==> config.mk <==
export PLATFORM = asap7
export DESIGN_NAME = vc_fifo_mem_flat
export DESIGN_NICKNAME = d
export VERILOG_FILES = /design/src/rtl/vc_fifo_mem_if.sv /design/src/rtl/vc_fifo_mem.sv /design/src/flat_wrapper.sv
export SDC_FILE = /design/constraint.sdc
export NUM_CORES = 1
export LEC_CHECK = 0
export ABC_AREA = 1
export BUFFER_PORTS_ARGS = -buffer_cell BUFx2_ASAP7_75t_R
export CAP_MARGIN = 20
export CORE_MARGIN = 2
export CORE_UTILIZATION = 31
export CORNER = WC
export CTS_CLUSTER_DIAMETER = 10
export DETAILED_ROUTE_END_ITERATION = 16
export GPL_ROUTABILITY_DRIVEN = 0
export PLACE_DENSITY = 0.57
export SLEW_MARGIN = 5
export SYNTH_ARGS = -nofsm -noshare
export SYNTH_HDL_FRONTEND = slang
export SYNTH_SLANG_ARGS = --single-unit
==> constraint.sdc <==
# times in ps, capacitances in fF
create_clock -name clk -period 497 [get_ports clk]
set_clock_uncertainty 15 [all_clocks]
set_input_delay 49.7 -clock clk [delete_from_list [all_inputs] [get_ports clk]]
set_output_delay 49.7 -clock clk [all_outputs]
set_load 0.5 [all_outputs]
==> src/rtl/vc_fifo_mem_if.sv <==
// Push/pop bus of the virtual-channel FIFO memory.
// The classifier/arbiter side drives through 'master'; the memory sits on 'slave'.
interface vc_fifo_mem_if #(
  parameter int DATA_SIZE = 10,
  parameter int NUM_VC    = 2,
  parameter int VC_W      = (NUM_VC > 1) ? $clog2(NUM_VC) : 1
);
  // push side
  logic                 push;
  logic [VC_W-1:0]      push_vc;
  logic [DATA_SIZE-1:0] data_in;
  // pop side
  logic                 pop;
  logic [VC_W-1:0]      pop_vc;
  logic [DATA_SIZE-1:0] data_out;
  logic                 valid_out;
  // per-VC status
  logic [NUM_VC-1:0]    full;
  logic [NUM_VC-1:0]    empty;
  logic [NUM_VC-1:0]    almost_full;
  logic [NUM_VC-1:0]    almost_empty;
  // sticky errors
  logic                 overflow_err;
  logic                 underflow_err;

  modport master (
    output push, push_vc, data_in, pop, pop_vc,
    input  data_out, valid_out, full, empty, almost_full, almost_empty,
           overflow_err, underflow_err
  );

  modport slave (
    input  push, push_vc, data_in, pop, pop_vc,
    output data_out, valid_out, full, empty, almost_full, almost_empty,
           overflow_err, underflow_err
  );
endinterface

==> src/rtl/vc_fifo_mem.sv <==
// Multi-VC circular FIFO memory: NUM_VC independent FIFOs of 2**ADDR_W words
// sharing one storage array addressed as {vc, ptr}, 1-cycle registered read.

// Per-VC pointer/occupancy tracker with flag decode.
module vc_fifo_ctl #(
  parameter int ADDR_W    = 2,
  parameter int AF_THRESH = 3,
  parameter int AE_THRESH = 1
) (
  input  logic              clk,
  input  logic              rst,
  input  logic              inc_i,
  input  logic              dec_i,
  output logic [ADDR_W-1:0] wr_ptr_o,
  output logic [ADDR_W-1:0] rd_ptr_o,
  output logic              full_o,
  output logic              empty_o,
  output logic              afull_o,
  output logic              aempty_o
);
  localparam int CNT_W = ADDR_W + 1;
  localparam int DEPTH = 1 << ADDR_W;

  logic [ADDR_W-1:0] wr_ptr_q, wr_ptr_d;
  logic [ADDR_W-1:0] rd_ptr_q, rd_ptr_d;
  logic [CNT_W-1:0]  cnt_q, cnt_d;

  // Next-state: pointers wrap naturally on ADDR_W bits; simultaneous
  // push+pop leaves the count alone.
  always_comb begin
    wr_ptr_d = wr_ptr_q;
    rd_ptr_d = rd_ptr_q;
    cnt_d    = cnt_q;
    if (inc_i) wr_ptr_d = wr_ptr_q + ADDR_W'(1);
    if (dec_i) rd_ptr_d = rd_ptr_q + ADDR_W'(1);
    case ({inc_i, dec_i})
      2'b10:   cnt_d = cnt_q + CNT_W'(1);
      2'b01:   cnt_d = cnt_q - CNT_W'(1);
      default: cnt_d = cnt_q;
    endcase
  end

  // State registers, cleared asynchronously.
  always_ff @(posedge clk or posedge rst) begin
    if (rst) begin
      wr_ptr_q <= '0;
      rd_ptr_q <= '0;
      cnt_q    <= '0;
    end else begin
      wr_ptr_q <= wr_ptr_d;
      rd_ptr_q <= rd_ptr_d;
      cnt_q    <= cnt_d;
    end
  end

  assign wr_ptr_o = wr_ptr_q;
  assign rd_ptr_o = rd_ptr_q;
  assign full_o   = (cnt_q == CNT_W'(DEPTH));
  assign empty_o  = (cnt_q == '0);
  assign afull_o  = (cnt_q >= CNT_W'(AF_THRESH));
  assign aempty_o = (cnt_q <= CNT_W'(AE_THRESH));
endmodule

module vc_fifo_mem #(
  parameter int DATA_SIZE = 10,
  parameter int ADDR_W    = 2,
  parameter int NUM_VC    = 2,
  parameter int AF_THRESH = 3,
  parameter int AE_THRESH = 1
) (
  input  logic         clk,
  input  logic         reset,
  vc_fifo_mem_if.slave bus
);
  localparam int VC_W  = (NUM_VC > 1) ? $clog2(NUM_VC) : 1;
  localparam int MEM_N = NUM_VC << ADDR_W;
  localparam int MA_W  = VC_W + ADDR_W;

  logic [NUM_VC-1:0][ADDR_W-1:0] wr_ptr, rd_ptr;
  logic [NUM_VC-1:0]             full_v, empty_v, afull_v, aempty_v;
  logic [NUM_VC-1:0]             inc_v, dec_v;

  logic push_vc_ok, pop_vc_ok;
  logic push_acc, pop_acc;
  logic [MA_W-1:0] wr_addr, rd_addr;

  logic [DATA_SIZE-1:0] mem_q [MEM_N];
  logic [DATA_SIZE-1:0] data_out_q;
  logic                 valid_q;
  logic                 ovf_q, unf_q;

  // Channel-number range check only exists when the VC field has spare codes.
  if ((1 << VC_W) == NUM_VC) begin : g_vc_pow2
    assign push_vc_ok = 1'b1;
    assign pop_vc_ok  = 1'b1;
  end else begin : g_vc_npow2
    assign push_vc_ok = (int'(bus.push_vc) < NUM_VC);
    assign pop_vc_ok  = (int'(bus.pop_vc)  < NUM_VC);
  end

  // Pop never bypasses a same-cycle push; a full VC takes a push only if it
  // is being drained by an accepted pop in the same cycle.
  assign pop_acc  = bus.pop && pop_vc_ok && !empty_v[bus.pop_vc];
  assign push_acc = bus.push && push_vc_ok &&
                    (!full_v[bus.push_vc] || (pop_acc && (bus.pop_vc == bus.push_vc)));

  assign wr_addr = {bus.push_vc, wr_ptr[bus.push_vc]};
  assign rd_addr = {bus.pop_vc,  rd_ptr[bus.pop_vc]};

  for (genvar v = 0; v < NUM_VC; v++) begin : g_vc
    assign inc_v[v] = push_acc && (bus.push_vc == VC_W'(v));
    assign dec_v[v] = pop_acc  && (bus.pop_vc  == VC_W'(v));

    vc_fifo_ctl #(
      .ADDR_W    (ADDR_W),
      .AF_THRESH (AF_THRESH),
      .AE_THRESH (AE_THRESH)
    ) u_ctl (
      .clk      (clk),
      .rst      (reset),
      .inc_i    (inc_v[v]),
      .dec_i    (dec_v[v]),
      .wr_ptr_o (wr_ptr[v]),
      .rd_ptr_o (rd_ptr[v]),
      .full_o   (full_v[v]),
      .empty_o  (empty_v[v]),
      .afull_o  (afull_v[v]),
      .aempty_o (aempty_v[v])
    );
  end

  // Storage write; contents survive reset. A full-VC push+pop reads the old
  // word at this edge while the new word lands in the same slot.
  always_ff @(posedge clk) begin
    if (push_acc) mem_q[wr_addr] <= bus.data_in;
  end

  // Registered read port: data holds between pops, valid pulses per pop.
  always_ff @(posedge clk or posedge reset) begin
    if (reset) begin
      data_out_q <= '0;
      valid_q    <= 1'b0;
    end else begin
      valid_q <= pop_acc;
      if (pop_acc) data_out_q <= mem_q[rd_addr];
    end
  end

  // Sticky error flags: any dropped push / rejected pop, cleared only by reset.
  always_ff @(posedge clk or posedge reset) begin
    if (reset) begin
      ovf_q <= 1'b0;
      unf_q <= 1'b0;
    end else begin
      ovf_q <= ovf_q | (bus.push && !push_acc);
      unf_q <= unf_q | (bus.pop  && !pop_acc);
    end
  end

  assign bus.data_out      = data_out_q;
  assign bus.valid_out     = valid_q;
  assign bus.full          = full_v;
  assign bus.empty         = empty_v;
  assign bus.almost_full   = afull_v;
  assign bus.almost_empty  = aempty_v;
  assign bus.overflow_err  = ovf_q;
  assign bus.underflow_err = unf_q;
endmodule
==> src/flat_wrapper.sv <==
// flat-port wrapper written by rule: the top's interface ports become plain ports
module vc_fifo_mem_flat 
#(
  parameter int DATA_SIZE = 10,
  parameter int ADDR_W    = 2,
  parameter int NUM_VC    = 2,
  parameter int AF_THRESH = 3,
  parameter int AE_THRESH = 1
)
  (clk, reset, bus_push, bus_push_vc, bus_data_in, bus_pop, bus_pop_vc, bus_data_out, bus_valid_out, bus_full, bus_empty, bus_almost_full, bus_almost_empty, bus_overflow_err, bus_underflow_err);
  vc_fifo_mem_if #(.DATA_SIZE(DATA_SIZE), .NUM_VC(NUM_VC)) bus_i ();
  input  logic clk;
  input  logic reset;
  input wire logic [$bits(bus_i.push)-1:0] bus_push;
  input wire logic [$bits(bus_i.push_vc)-1:0] bus_push_vc;
  input wire logic [$bits(bus_i.data_in)-1:0] bus_data_in;
  input wire logic [$bits(bus_i.pop)-1:0] bus_pop;
  input wire logic [$bits(bus_i.pop_vc)-1:0] bus_pop_vc;
  output wire logic [$bits(bus_i.data_out)-1:0] bus_data_out;
  output wire logic [$bits(bus_i.valid_out)-1:0] bus_valid_out;
  output wire logic [$bits(bus_i.full)-1:0] bus_full;
  output wire logic [$bits(bus_i.empty)-1:0] bus_empty;
  output wire logic [$bits(bus_i.almost_full)-1:0] bus_almost_full;
  output wire logic [$bits(bus_i.almost_empty)-1:0] bus_almost_empty;
  output wire logic [$bits(bus_i.overflow_err)-1:0] bus_overflow_err;
  output wire logic [$bits(bus_i.underflow_err)-1:0] bus_underflow_err;
  assign bus_i.push = bus_push;
  assign bus_i.push_vc = bus_push_vc;
  assign bus_i.data_in = bus_data_in;
  assign bus_i.pop = bus_pop;
  assign bus_i.pop_vc = bus_pop_vc;
  assign bus_data_out = bus_i.data_out;
  assign bus_valid_out = bus_i.valid_out;
  assign bus_full = bus_i.full;
  assign bus_empty = bus_i.empty;
  assign bus_almost_full = bus_i.almost_full;
  assign bus_almost_empty = bus_i.almost_empty;
  assign bus_overflow_err = bus_i.overflow_err;
  assign bus_underflow_err = bus_i.underflow_err;
  vc_fifo_mem #(.DATA_SIZE(DATA_SIZE), .ADDR_W(ADDR_W), .NUM_VC(NUM_VC), .AF_THRESH(AF_THRESH), .AE_THRESH(AE_THRESH)) u_core (.clk(clk), .reset(reset), .bus(bus_i));
endmodule
==> results_dict.tcl, run 1 <==
set metrics [dict create \
    grt_usage 0.05309 \
    placement.io_buffers 36 \
    critical_path_peak_fanout 15 \
    gr-total-overflow 0 \
    p_clk_frac 0.116 \
    hold-worst-slack_ps 0.8845 \
    final_antenna_net_count 0 \
    residual_drc 0 \
    leakagePower_nw 978.4 \
    critPathKind "register to register" \
    rsz0062_at_grt "yes" \
    count_of_mapped_cells_out_of_synthesis 664 \
    timing.final.max_slew_violations 0 \
    run_status "finished clean" \
    synth_common_cells "AO21x1_ASAP7_75t_R (145), DFFHQNx1_ASAP7_75t_R (80), INVx1_ASAP7_75t_R (62), NAND2x2_ASAP7_75t_R (62), OR3x1_ASAP7_75t_R (61)" \
    floorplan.die.height_um 20.72 \
    design.core.area_um2 273.9 \
    via_per_inst 6.521 \
    initial_core_util 0.3164 \
    power.density_nw_per_um2 11850 \
    final_net_count 779 \
    clock_tree.htree_level_count 3 \
    post-synth-top-area-fraction 0.2692 \
    clock_path_buffers 2 \
    timing.critical_path.required_ps 563 \
    ioPinCount 37 \
    final-setup-viol-count 0 \
    p_total_w 0.001169 \
    drt_wl_total_um 1868 \
    combPwrFrac 0.507 \
    clk_latency_ps 103 \
    syn_avg_cell_area_um2 0.1305 \
    synth.largest_area_cell "DFFHQNx1_ASAP7_75t_R" \
    maxCapViolCount 0 \
    drt-pass1-iter-count 3 \
    critical_path.reg2reg.startpoint "u_core.g_vc[1].u_ctl.cnt_q[1]$_DFFE_PP0P_" \
    synth_cell_type_count 21 \
    ys_seq_area_frac 0.3873 \
    hold_violations 0 \
    seqPwrFrac 0.377 \
    grt_first_pass_wirelength_um 2913 \
    fp.dieArea_um2 429.3 \
    drive_above_1_share 0.2982 \
    layout-area-overhead-vs-synth_pct 13.90 \
    n_antenna_cell 0 \
    netSwitchingFraction 0.3776 \
    wl_per_cell_um 2.099 \
    ys_seq_elements 107 \
    total_switching_power_w 0.0004416 \
    post-route-period-util 0.9606 \
    cts_root_buf "BUFx4_ASAP7_75t_R" \
    cts_sinks 107 \
    worst_r2r_path_depth 9 \
    die_w_um 20.72 \
    critPathArrivalTime_ps 544 \
    yosys_warnings 1 \
    regToRegEndpoint "u_core.mem_q[1][8]$_DFFE_PP_" \
    vdd_ir_max_mv 4.064 \
    min_period_ps 477.4 \
    maxSlewHeadroom 0.3701 \
    setup.worst_path.end_class "register" \
    detailedRoute.firstIterationViolations 79 \
    min-delay-path-class "input pin to async pin" \
    detailed_place_hpwl_um 1304 \
    tightestPinTransition_ps 201.6 \
    synth_top_flop_cell "DFFHQNx1_ASAP7_75t_R" \
    power.internal_w 0.0007268 \
    synth_area_leaders "DFFHQNx1_ASAP7_75t_R (27%), AO21x1_ASAP7_75t_R (15%), DFFASRHQNx1_ASAP7_75t_R (12%), NAND2x2_ASAP7_75t_R (10%), OR3x1_ASAP7_75t_R (6.2%)" \
    synth_most_common_cell "AO21x1_ASAP7_75t_R" \
    critPathLaunchType "register" \
    vias 5804 \
    tritoncts.num_buffers 9 \
    grt_start_max_net_pins 34 \
    clock_tree_from_tritoncts "done" \
    postSynth.asyncResetShare 0.2523 \
    syn-cell-area_um2 86.66 \
    fp-row-count 61 \
    reg2reg_slack_ps 20 \
    clk_pin_slew_ps 50 \
    fmax_mhz 2095 \
    utilization 0.3603 \
    via_count_of_the_first_global_routing_pass 5279 \
]
-- critical path, stage by stage (launching register included) --
cell and delay [ps]:
DFFASRHQNx1_ASAP7_75t_R 114, NAND2x2_ASAP7_75t_R 35, OAI21x1_ASAP7_75t_R 24, AOI21x1_ASAP7_75t_R 39, NAND2x1_ASAP7_75t_R 22, AOI21x1_ASAP7_75t_R 48
NAND2x2_ASAP7_75t_R 38, BUFx6f_ASAP7_75t_R 45, OR3x1_ASAP7_75t_R 55, NAND2x2_ASAP7_75t_R 18
-- layout make-up --
cell class / instances / area (µm²)
repair buffers: 111 / 8.792
clock buffers: 12 / 1.764
fillers: 1350 / 175.2
inverters: 65 / 2.916
clock inverters: 4 / 0.8748
well taps: 122 / 3.558
tie cells: 27 / 1.181
flip-flops and latches: 107 / 33.56
multi-input cells: 442 / 46.06
-- power groups by stage --
stage	Sequential [W]	Clock, W	Combinational, W
global route	0.000448	0.000143	0.000628
global placement	0.000450	0	0.000589
floorplan	0.000445	0	0.000509
CTS	0.000441	0.000138	0.000595
finish	0.000441	0.000136	0.000592
detailed placement	0.000451	0	0.000590
-- flip-flops by register name (all words and copies together), names as in the netlist --
name	cells
u_core.bus.data_out	10
u_core.mem_q	80
u_core.bus.valid_out	1
u_core.bus.overflow_err	1
u_core.g_vc.u_ctl.cnt_q	6
u_core.g_vc.u_ctl.wr_ptr_o	4
u_core.bus.underflow_err	1
u_core.g_vc.u_ctl.rd_ptr_o	4
-- through the flow --
stage          area [µm²]  TNS (ps)  setup slack (ps)  std cells
2_1_floorplan       87.80    -62.09            -1.733        690
5_1_grt             98.71    -12.66            -1.400        890
4_1_cts             98.36         0             6.348        886
6_report            98.71         0             19.59        890
3_3_place_gp        93.82         0             18.41        844
3_5_place_dp        93.82         0             14.96        844
-- timing repair --
item | 4_1_cts | 5_1_grt
hold endpoints to repair | 50 | 0
endpoints found under the setup margin | 0 | 57
hold buffers | 26 | 0
setup buffers | 0 | 4
resized for setup | 0 | 2
-- placed cells by master (no fill, tap or decap), drive strengths merged --
cell type / instances
TIEHI: 27
XNOR2: 4
NAND2: 96
OR3: 61
BUF: 123
DFFHQN: 80
NOR3: 2
OA21: 3
INV: 67
AO21: 145
DFFASRHQN: 27
AND2: 18
NOR2: 29
XOR2: 9
OAI21: 41
AOI21: 24
NAND3: 10
CKINVDC: 2
-- routing by layer --
layer / wire length, µm / vias to the layer above / GRT usage
M4: 165 / 14 / 0.01831
M5: 12 / 0 / 0.005926
M6: 0 / 0 / 0
M2: 850 / 3206 / 0.1359
M3: 840 / 247 / 0.09873
M7: 0 / - / 0
M1: - / 2337 / -
-- logic make-up after synthesis --
group | count (synthesis) | share of synthesized area
and+or+nand+nor | 216 | 0.2699
AOI/OAI and AO/OA | 213 | 0.2374
buffers and inverters | 114 | 0.08092
DFF | 107 | 0.3873
xor gates and xnor gates | 13 | 0.02406
other | 1 | 0.0005047
-- worst max-delay path by stage --
stage,startpoint,to
floorplan,u_core.g_vc[0].u_ctl.cnt_q[1]$_DFFE_PP0P_,u_core.mem_q[2][0]$_DFFE_PP_
global placement,u_core.g_vc[0].u_ctl.cnt_q[1]$_DFFE_PP0P_,u_core.mem_q[1][6]$_DFFE_PP_
detailed placement,u_core.g_vc[0].u_ctl.cnt_q[1]$_DFFE_PP0P_,u_core.mem_q[2][7]$_DFFE_PP_
CTS,u_core.g_vc[0].u_ctl.cnt_q[1]$_DFFE_PP0P_,u_core.mem_q[2][5]$_DFFE_PP_
global route,u_core.g_vc[0].u_ctl.cnt_q[1]$_DFFE_PP0P_,u_core.mem_q[1][9]$_DFFE_PP_
finish,u_core.g_vc[1].u_ctl.cnt_q[1]$_DFFE_PP0P_,u_core.mem_q[1][8]$_DFFE_PP_
Note: power is estimated with default switching activity, not from simulation.
==> inputs of run 2 (changes only) <==
- CORE_UTILIZATION: 31 -> 45
- PLACE_DENSITY: 0.57 -> 0.73
==> results_dict.tcl, run 2 (same netlist as run 1, synthesis figures left out) <==
set metrics [dict create \
    floorplan.die.height_um 17.88 \
    min_period_ps 486.1 \
    routedLengthm2_um 679 \
    critPathKind "register to register" \
    clock_tree_from_tritoncts "done" \
    fp-row-count 50 \
    leakagePower_nw 963.0 \
    detailedRoute.firstIterationViolations 122 \
    fp.dieArea_um2 319.6 \
    final_antenna_net_count 0 \
    m3WireLength_um 871 \
    hold_violations 0 \
    finished_cell_area_um2 97.18 \
    final-setup-viol-count 0 \
    post-route-period-util 0.9781 \
    fmax_mhz 2057 \
    grt_usage 0.06712 \
    clk_latency_ps 100 \
    post-place-cells 812 \
    critical-path-top-cell-by-count "NAND2x2_ASAP7_75t_R" \
    critPathArrivalTime_ps 550 \
    drt_wl_total_um 1752 \
    hold-worst-slack_ps 0.7123 \
    power.density_nw_per_um2 12010 \
    tightestPinTransition_ps 190.2 \
    worst_path_dominant_cell_family "simple AND/OR/NAND/NOR gates" \
    path_cells "NAND2x2 -> OAI21x1 -> AOI21x1 -> NAND2x1 -> AOI21x1 -> NAND2x2 -> BUFx6f -> OR3x1 -> NAND2x2" \
    residual_drc 0 \
    startpoint "u_core.g_vc[1].u_ctl.cnt_q[1]$_DFFE_PP0P_" \
    critPathLaunchType "register" \
    grt_start_max_net_pins 41 \
    crit_slowest_cell "DFFASRHQNx1_ASAP7_75t_R" \
    placed_cell_area_um2 92.45 \
    drt-pass1-iter-count 3 \
    largest_register_ff_count 80 \
    critical_path.reg2reg.startpoint "u_core.g_vc[1].u_ctl.cnt_q[1]$_DFFE_PP0P_" \
    n_antenna_cell 0 \
    worst-path-stages 9 \
    design.core.area_um2 186.6 \
    run_status "finished clean" \
    cts_root_buf "BUFx4_ASAP7_75t_R" \
    utilization 0.5207 \
    gr-total-overflow 0 \
    grt_first_pass_wirelength_um 2830 \
    setup.worst_path.end_class "register" \
    cp.buffers_inverters 1 \
    leading_cell_types_in_the_layout_fill_and_taps_excluded "AO21x1_ASAP7_75t_R (144), BUFx2_ASAP7_75t_R (90), DFFHQNx1_ASAP7_75t_R (80)" \
    wl_per_cell_um 2.042 \
    vdd_ir_max_mv 3.812 \
    worst_r2r_path_depth 9 \
    clk_pin_slew_ps 46 \
    min-delay-path-class "input pin to async pin" \
    timing.critical_path.required_ps 561 \
    placement.io_buffers 36 \
    critical_path_peak_fanout 20 \
    rsz0062_at_grt "yes" \
    ioPinCount 37 \
    vias 5886 \
    num-fill-cells 923 \
    layout_commonest_cell "AO21x1_ASAP7_75t_R" \
    cts_sinks 107 \
    via_per_inst 6.860 \
    via_count_of_the_first_global_routing_pass 5597 \
    tritoncts.num_buffers 9 \
    maxSlewHeadroom 0.4057 \
    maxCapViolCount 0 \
    cp_slowest_stage_delay_ps 114 \
    dr_wl_m4_um 190 \
    final.setup.tns_ps 0 \
    clock_path_buffers 2 \
    timing.final.max_slew_violations 0 \
    detailed_place_hpwl_um 1273 \
    final_net_count 769 \
    finalNonFillerCells 858 \
    clock_tree.htree_level_count 3 \
    drive_above_1_share 0.2889 \
    top_register "u_core.mem_q" \
    layout-area-overhead-vs-synth_pct 12.13 \
    initial_core_util 0.4644 \
    die_w_um 17.88 \
]
run 2: cell count changes in the layout (fill, tap and decap cells not counted), sizes merged:
cell,before,now
CKINVDC,2,1
BUF,123,115
INV,67,66
run 2: what timing repair did:
| item | in CTS | in global routing |
|---|---|---|
| endpoints found under the hold margin | 50 | 0 |
| hold buffers | 25 | 0 |
| setup buffers | 0 | 5 |
| endpoints found under the setup margin | 0 | 67 |
| gates resized for setup | 0 | 1 |
run 2: worst paths after layout:
path	to	slack [ps]
worst max register to register	u_core.mem_q[5][3]$_DFFE_PP_	11
worst max-delay path	u_core.mem_q[5][3]$_DFFE_PP_	11
min in group clk	u_core.g_vc[1].u_ctl.wr_ptr_o[1]$_DFFE_PP0P_	11
max in group asynchronous	u_core.bus.data_out[2]$_DFFE_PP0P_	416
worst min register to register	u_core.mem_q[0][0]$_DFFE_PP_	76
worst min-delay path	u_core.bus.overflow_err$_DFF_PP0_	0.7
run 2: stage by stage:
stage / total power (W) / worst slack, ps
2_1_floorplan: 0.0009540 / -1.733
3_3_place_gp: 0.001024 / 19.70
3_5_place_dp: 0.001037 / 12.29
4_1_cts: 0.001167 / 6.213
5_1_grt: 0.001211 / -4.996
6_report: 0.001167 / 10.87
run 2: final cells by class:
type | count | area [µm²] | area share
Tap cell | 100 | 2.916 | 0.03001
Sequential cell | 107 | 33.56 | 0.3454
Timing Repair Buffer | 101 | 8.063 | 0.08297
Clock inverter | 2 | 0.4666 | 0.004801
Multi-Input combinational cell | 442 | 46.06 | 0.4740
Clock buffer | 14 | 2.012 | 0.02071
Inverter | 65 | 2.916 | 0.03001
Tie cell | 27 | 1.181 | 0.01215
run 2: worst min-delay path: stages:
cell	delay (ps)
BUFx2_ASAP7_75t_R	23
BUFx2_ASAP7_75t_R	27
INVx2_ASAP7_75t_R	74
run 2: where the power goes:
part | internal, W | leakage [nW] | switching (W) | total, W
Sequential | 0.000380 | 313 | 0.0000617 | 0.000442
Clock | 0.0000646 | 42.0 | 0.0000689 | 0.000134
Combinational | 0.000284 | 608 | 0.000306 | 0.000591
run 2: routing by layer:
layer	vias to the layer above	GRT usage	part of all wire
M1	2317	-	-
M2	3272	0.1565	0.39
M3	289	0.1366	0.50
M4	8	0.02296	0.11
M5	0	0.008250	0.0057
M6	0	0	0
M7	-	0	0
==> inputs of run 3 (changes only) <==
- SETUP_SLACK_MARGIN: not set -> 40.0
==> results_dict.tcl, run 3 (same netlist as run 1, synthesis figures left out) <==
set metrics [dict create \
    crit_slowest_cell "DFFASRHQNx1_ASAP7_75t_R" \
    critical_path.reg2reg.startpoint "u_core.g_vc[1].u_ctl.cnt_q[1]$_DFFE_PP0P_" \
    clock_tree.htree_level_count 3 \
    drt_wl_total_um 1842 \
    placement.io_buffers 36 \
    cts_root_buf "BUFx4_ASAP7_75t_R" \
    grt_usage 0.06993 \
    tightestPinTransition_ps 207.9 \
    hold-worst-slack_ps 4.835 \
    critPathArrivalTime_ps 539 \
    n_antenna_cell 0 \
    globalRoutem2Util 0.1664 \
    utilization 0.5276 \
    globalRoutem3Util 0.1384 \
    regToRegEndpoint "u_core.mem_q[3][3]$_DFFE_PP_" \
    grt_first_pass_wirelength_um 2905 \
    initial_core_util 0.4644 \
    clock_tree_from_tritoncts "done" \
    worst_r2r_path_depth 9 \
    cp.buffers_inverters 1 \
    layout_commonest_cell "AO21x1_ASAP7_75t_R" \
    finished_cell_area_um2 98.46 \
    tritoncts.num_buffers 9 \
    residual_drc 0 \
    setup.worst_path.end_class "register" \
    die_w_um 17.88 \
    ioPinCount 37 \
    via_per_inst 7.021 \
    drt-pass1-iter-count 4 \
    power.density_nw_per_um2 12080 \
    clock_path_buffers 2 \
    timing.final.max_slew_violations 0 \
    fmax_mhz 2098 \
    final_antenna_net_count 0 \
    leading_cell_types_in_the_layout_fill_and_taps_excluded "AO21x1_ASAP7_75t_R (144), BUFx2_ASAP7_75t_R (95), DFFHQNx1_ASAP7_75t_R (80)" \
    worst_path_dominant_cell_family "simple AND/OR/NAND/NOR gates" \
    crit_path_end "u_core.mem_q[3][3]$_DFFE_PP_" \
    vias 6115 \
    min_period_ps 476.6 \
    grt_most_used_layer "M2" \
    fp-row-count 50 \
    critical_path_peak_fanout 13 \
    top_register "u_core.mem_q" \
    leakagePower_nw 993.4 \
    rsz0062_at_grt "yes" \
    min-delay-path-class "input pin to async pin" \
    placed_cell_area_um2 92.73 \
    clk_pin_slew_ps 48 \
    via_count_of_the_first_global_routing_pass 5587 \
    m4_usage 0.01920 \
    worst-path-stages 9 \
    largest_register_ff_count 80 \
    run_status "finished clean" \
    hold_violations 0 \
    startpoint "u_core.g_vc[1].u_ctl.cnt_q[1]$_DFFE_PP0P_" \
    fp.dieArea_um2 319.6 \
    cp_slowest_stage_delay_ps 117 \
    vdd_ir_max_mv 3.151 \
    wl_per_cell_um 2.115 \
    path_cells "NAND2x2 -> OAI21x1 -> AOI21x1 -> NAND2x1 -> AOI21x1 -> NAND2x2 -> BUFx6f -> OR3x1 -> NAND2x2" \
    grt_start_max_net_pins 31 \
    num-fill-cells 997 \
    maxCapViolCount 0 \
    gr-total-overflow 0 \
    cts_sinks 107 \
    timing.critical_path.required_ps 559 \
    floorplan.die.height_um 17.88 \
    critPathLaunchType "register" \
    critPathKind "register to register" \
    maxSlewHeadroom 0.3502 \
    reg2reg_slack_ps 20 \
    detailedRoute.firstIterationViolations 96 \
    layout-area-overhead-vs-synth_pct 13.61 \
    final_net_count 782 \
    critical-path-top-cell-by-count "NAND2x2_ASAP7_75t_R" \
    final.setup.tns_ps 0 \
    post-route-period-util 0.9590 \
    final-setup-viol-count 0 \
    clk_latency_ps 100 \
    design.core.area_um2 186.6 \
    drive_above_1_share 0.3061 \
    detailed_place_hpwl_um 1311 \
]
==> run 3: cell types whose count changed in the layout (fill, tap and decap cells not counted), sizes merged <==
cell | previous run | this run
BUF | 115 | 127
NAND2 | 96 | 97
CKINVDC | 1 | 0
INV | 66 | 67
==> run 3: power breakdown <==
group	switching, W	leakage (nW)	internal, W
sequential	0.0000625	313	0.000380
combinational	0.000313	632	0.000290
clock	0.0000678	48.2	0.0000751
==> run 3: how the worst min path moves through the flow <==
stage                                                               to  slack, ps
final                     u_core.g_vc[0].u_ctl.wr_ptr_o[0]$_DFFE_PP0P_          5
after global routing                u_core.bus.data_out[9]$_DFFE_PP0P_          4
after CTS                           u_core.bus.data_out[9]$_DFFE_PP0P_          2
after detailed placement                  u_core.mem_q[4][3]$_DFFE_PP_         75
after global placement                    u_core.mem_q[4][9]$_DFFE_PP_         75
after floorplan                      u_core.bus.overflow_err$_DFF_PP0_         45
==> run 3: timing repair <==
item                                    CTS  global route
setup buffers                             7             5
endpoints found under the hold margin    46             0
resized for setup                        15             5
pin swaps                                 6             3
endpoints found under the setup margin   91            97
hold buffers                             24             0
cloned                                    2             0
==> run 3: worst reg2reg max path: stages, from the launching register on <==
cell                     delay [ps]
DFFASRHQNx1_ASAP7_75t_R         117
NAND2x2_ASAP7_75t_R              33
OAI21x1_ASAP7_75t_R              24
AOI21x1_ASAP7_75t_R              37
NAND2x1_ASAP7_75t_R              24
AOI21x1_ASAP7_75t_R              48
NAND2x2_ASAP7_75t_R              37
BUFx6f_ASAP7_75t_R               46
OR3x1_ASAP7_75t_R                56
NAND2x2_ASAP7_75t_R              19
==> run 3: per-layer routing <==
metal / up-vias / wire length (µm) / part of all wire
M5: 0 / 31 / 0.017
M1: 2344 / - / -
M6: 0 / 0 / 0
M3: 388 / 889 / 0.48
M2: 3361 / 726 / 0.39
M4: 22 / 194 / 0.11
M7: - / 0 / 0
==> run 3: stage by stage <==
| step | std cells | setup slack (ps) | power, W |
|---|---|---|---|
| 2_1_floorplan | 690 | -0.6438 | 0.0009540 |
| 3_3_place_gp | 817 | 23.47 | 0.001030 |
| 3_5_place_dp | 817 | 14.22 | 0.001043 |
| 4_1_cts | 866 | 20.38 | 0.001187 |
| 5_1_grt | 871 | 4.271 | 0.001232 |
| 6_report | 871 | 20.39 | 0.001189 |
==> run 3: layout make-up <==
cell class	count	area (µm²)	share of cell area
Tie cell	27	1.181	0.01199
Multi-Input combinational cell	443	46.20	0.4693
Inverter	65	2.974	0.03021
Clock inverter	2	0.1895	0.001925
Tap cell	100	2.916	0.02962
Sequential cell	107	33.56	0.3409
Clock buffer	14	2.318	0.02355
Timing Repair Buffer	113	9.113	0.09255
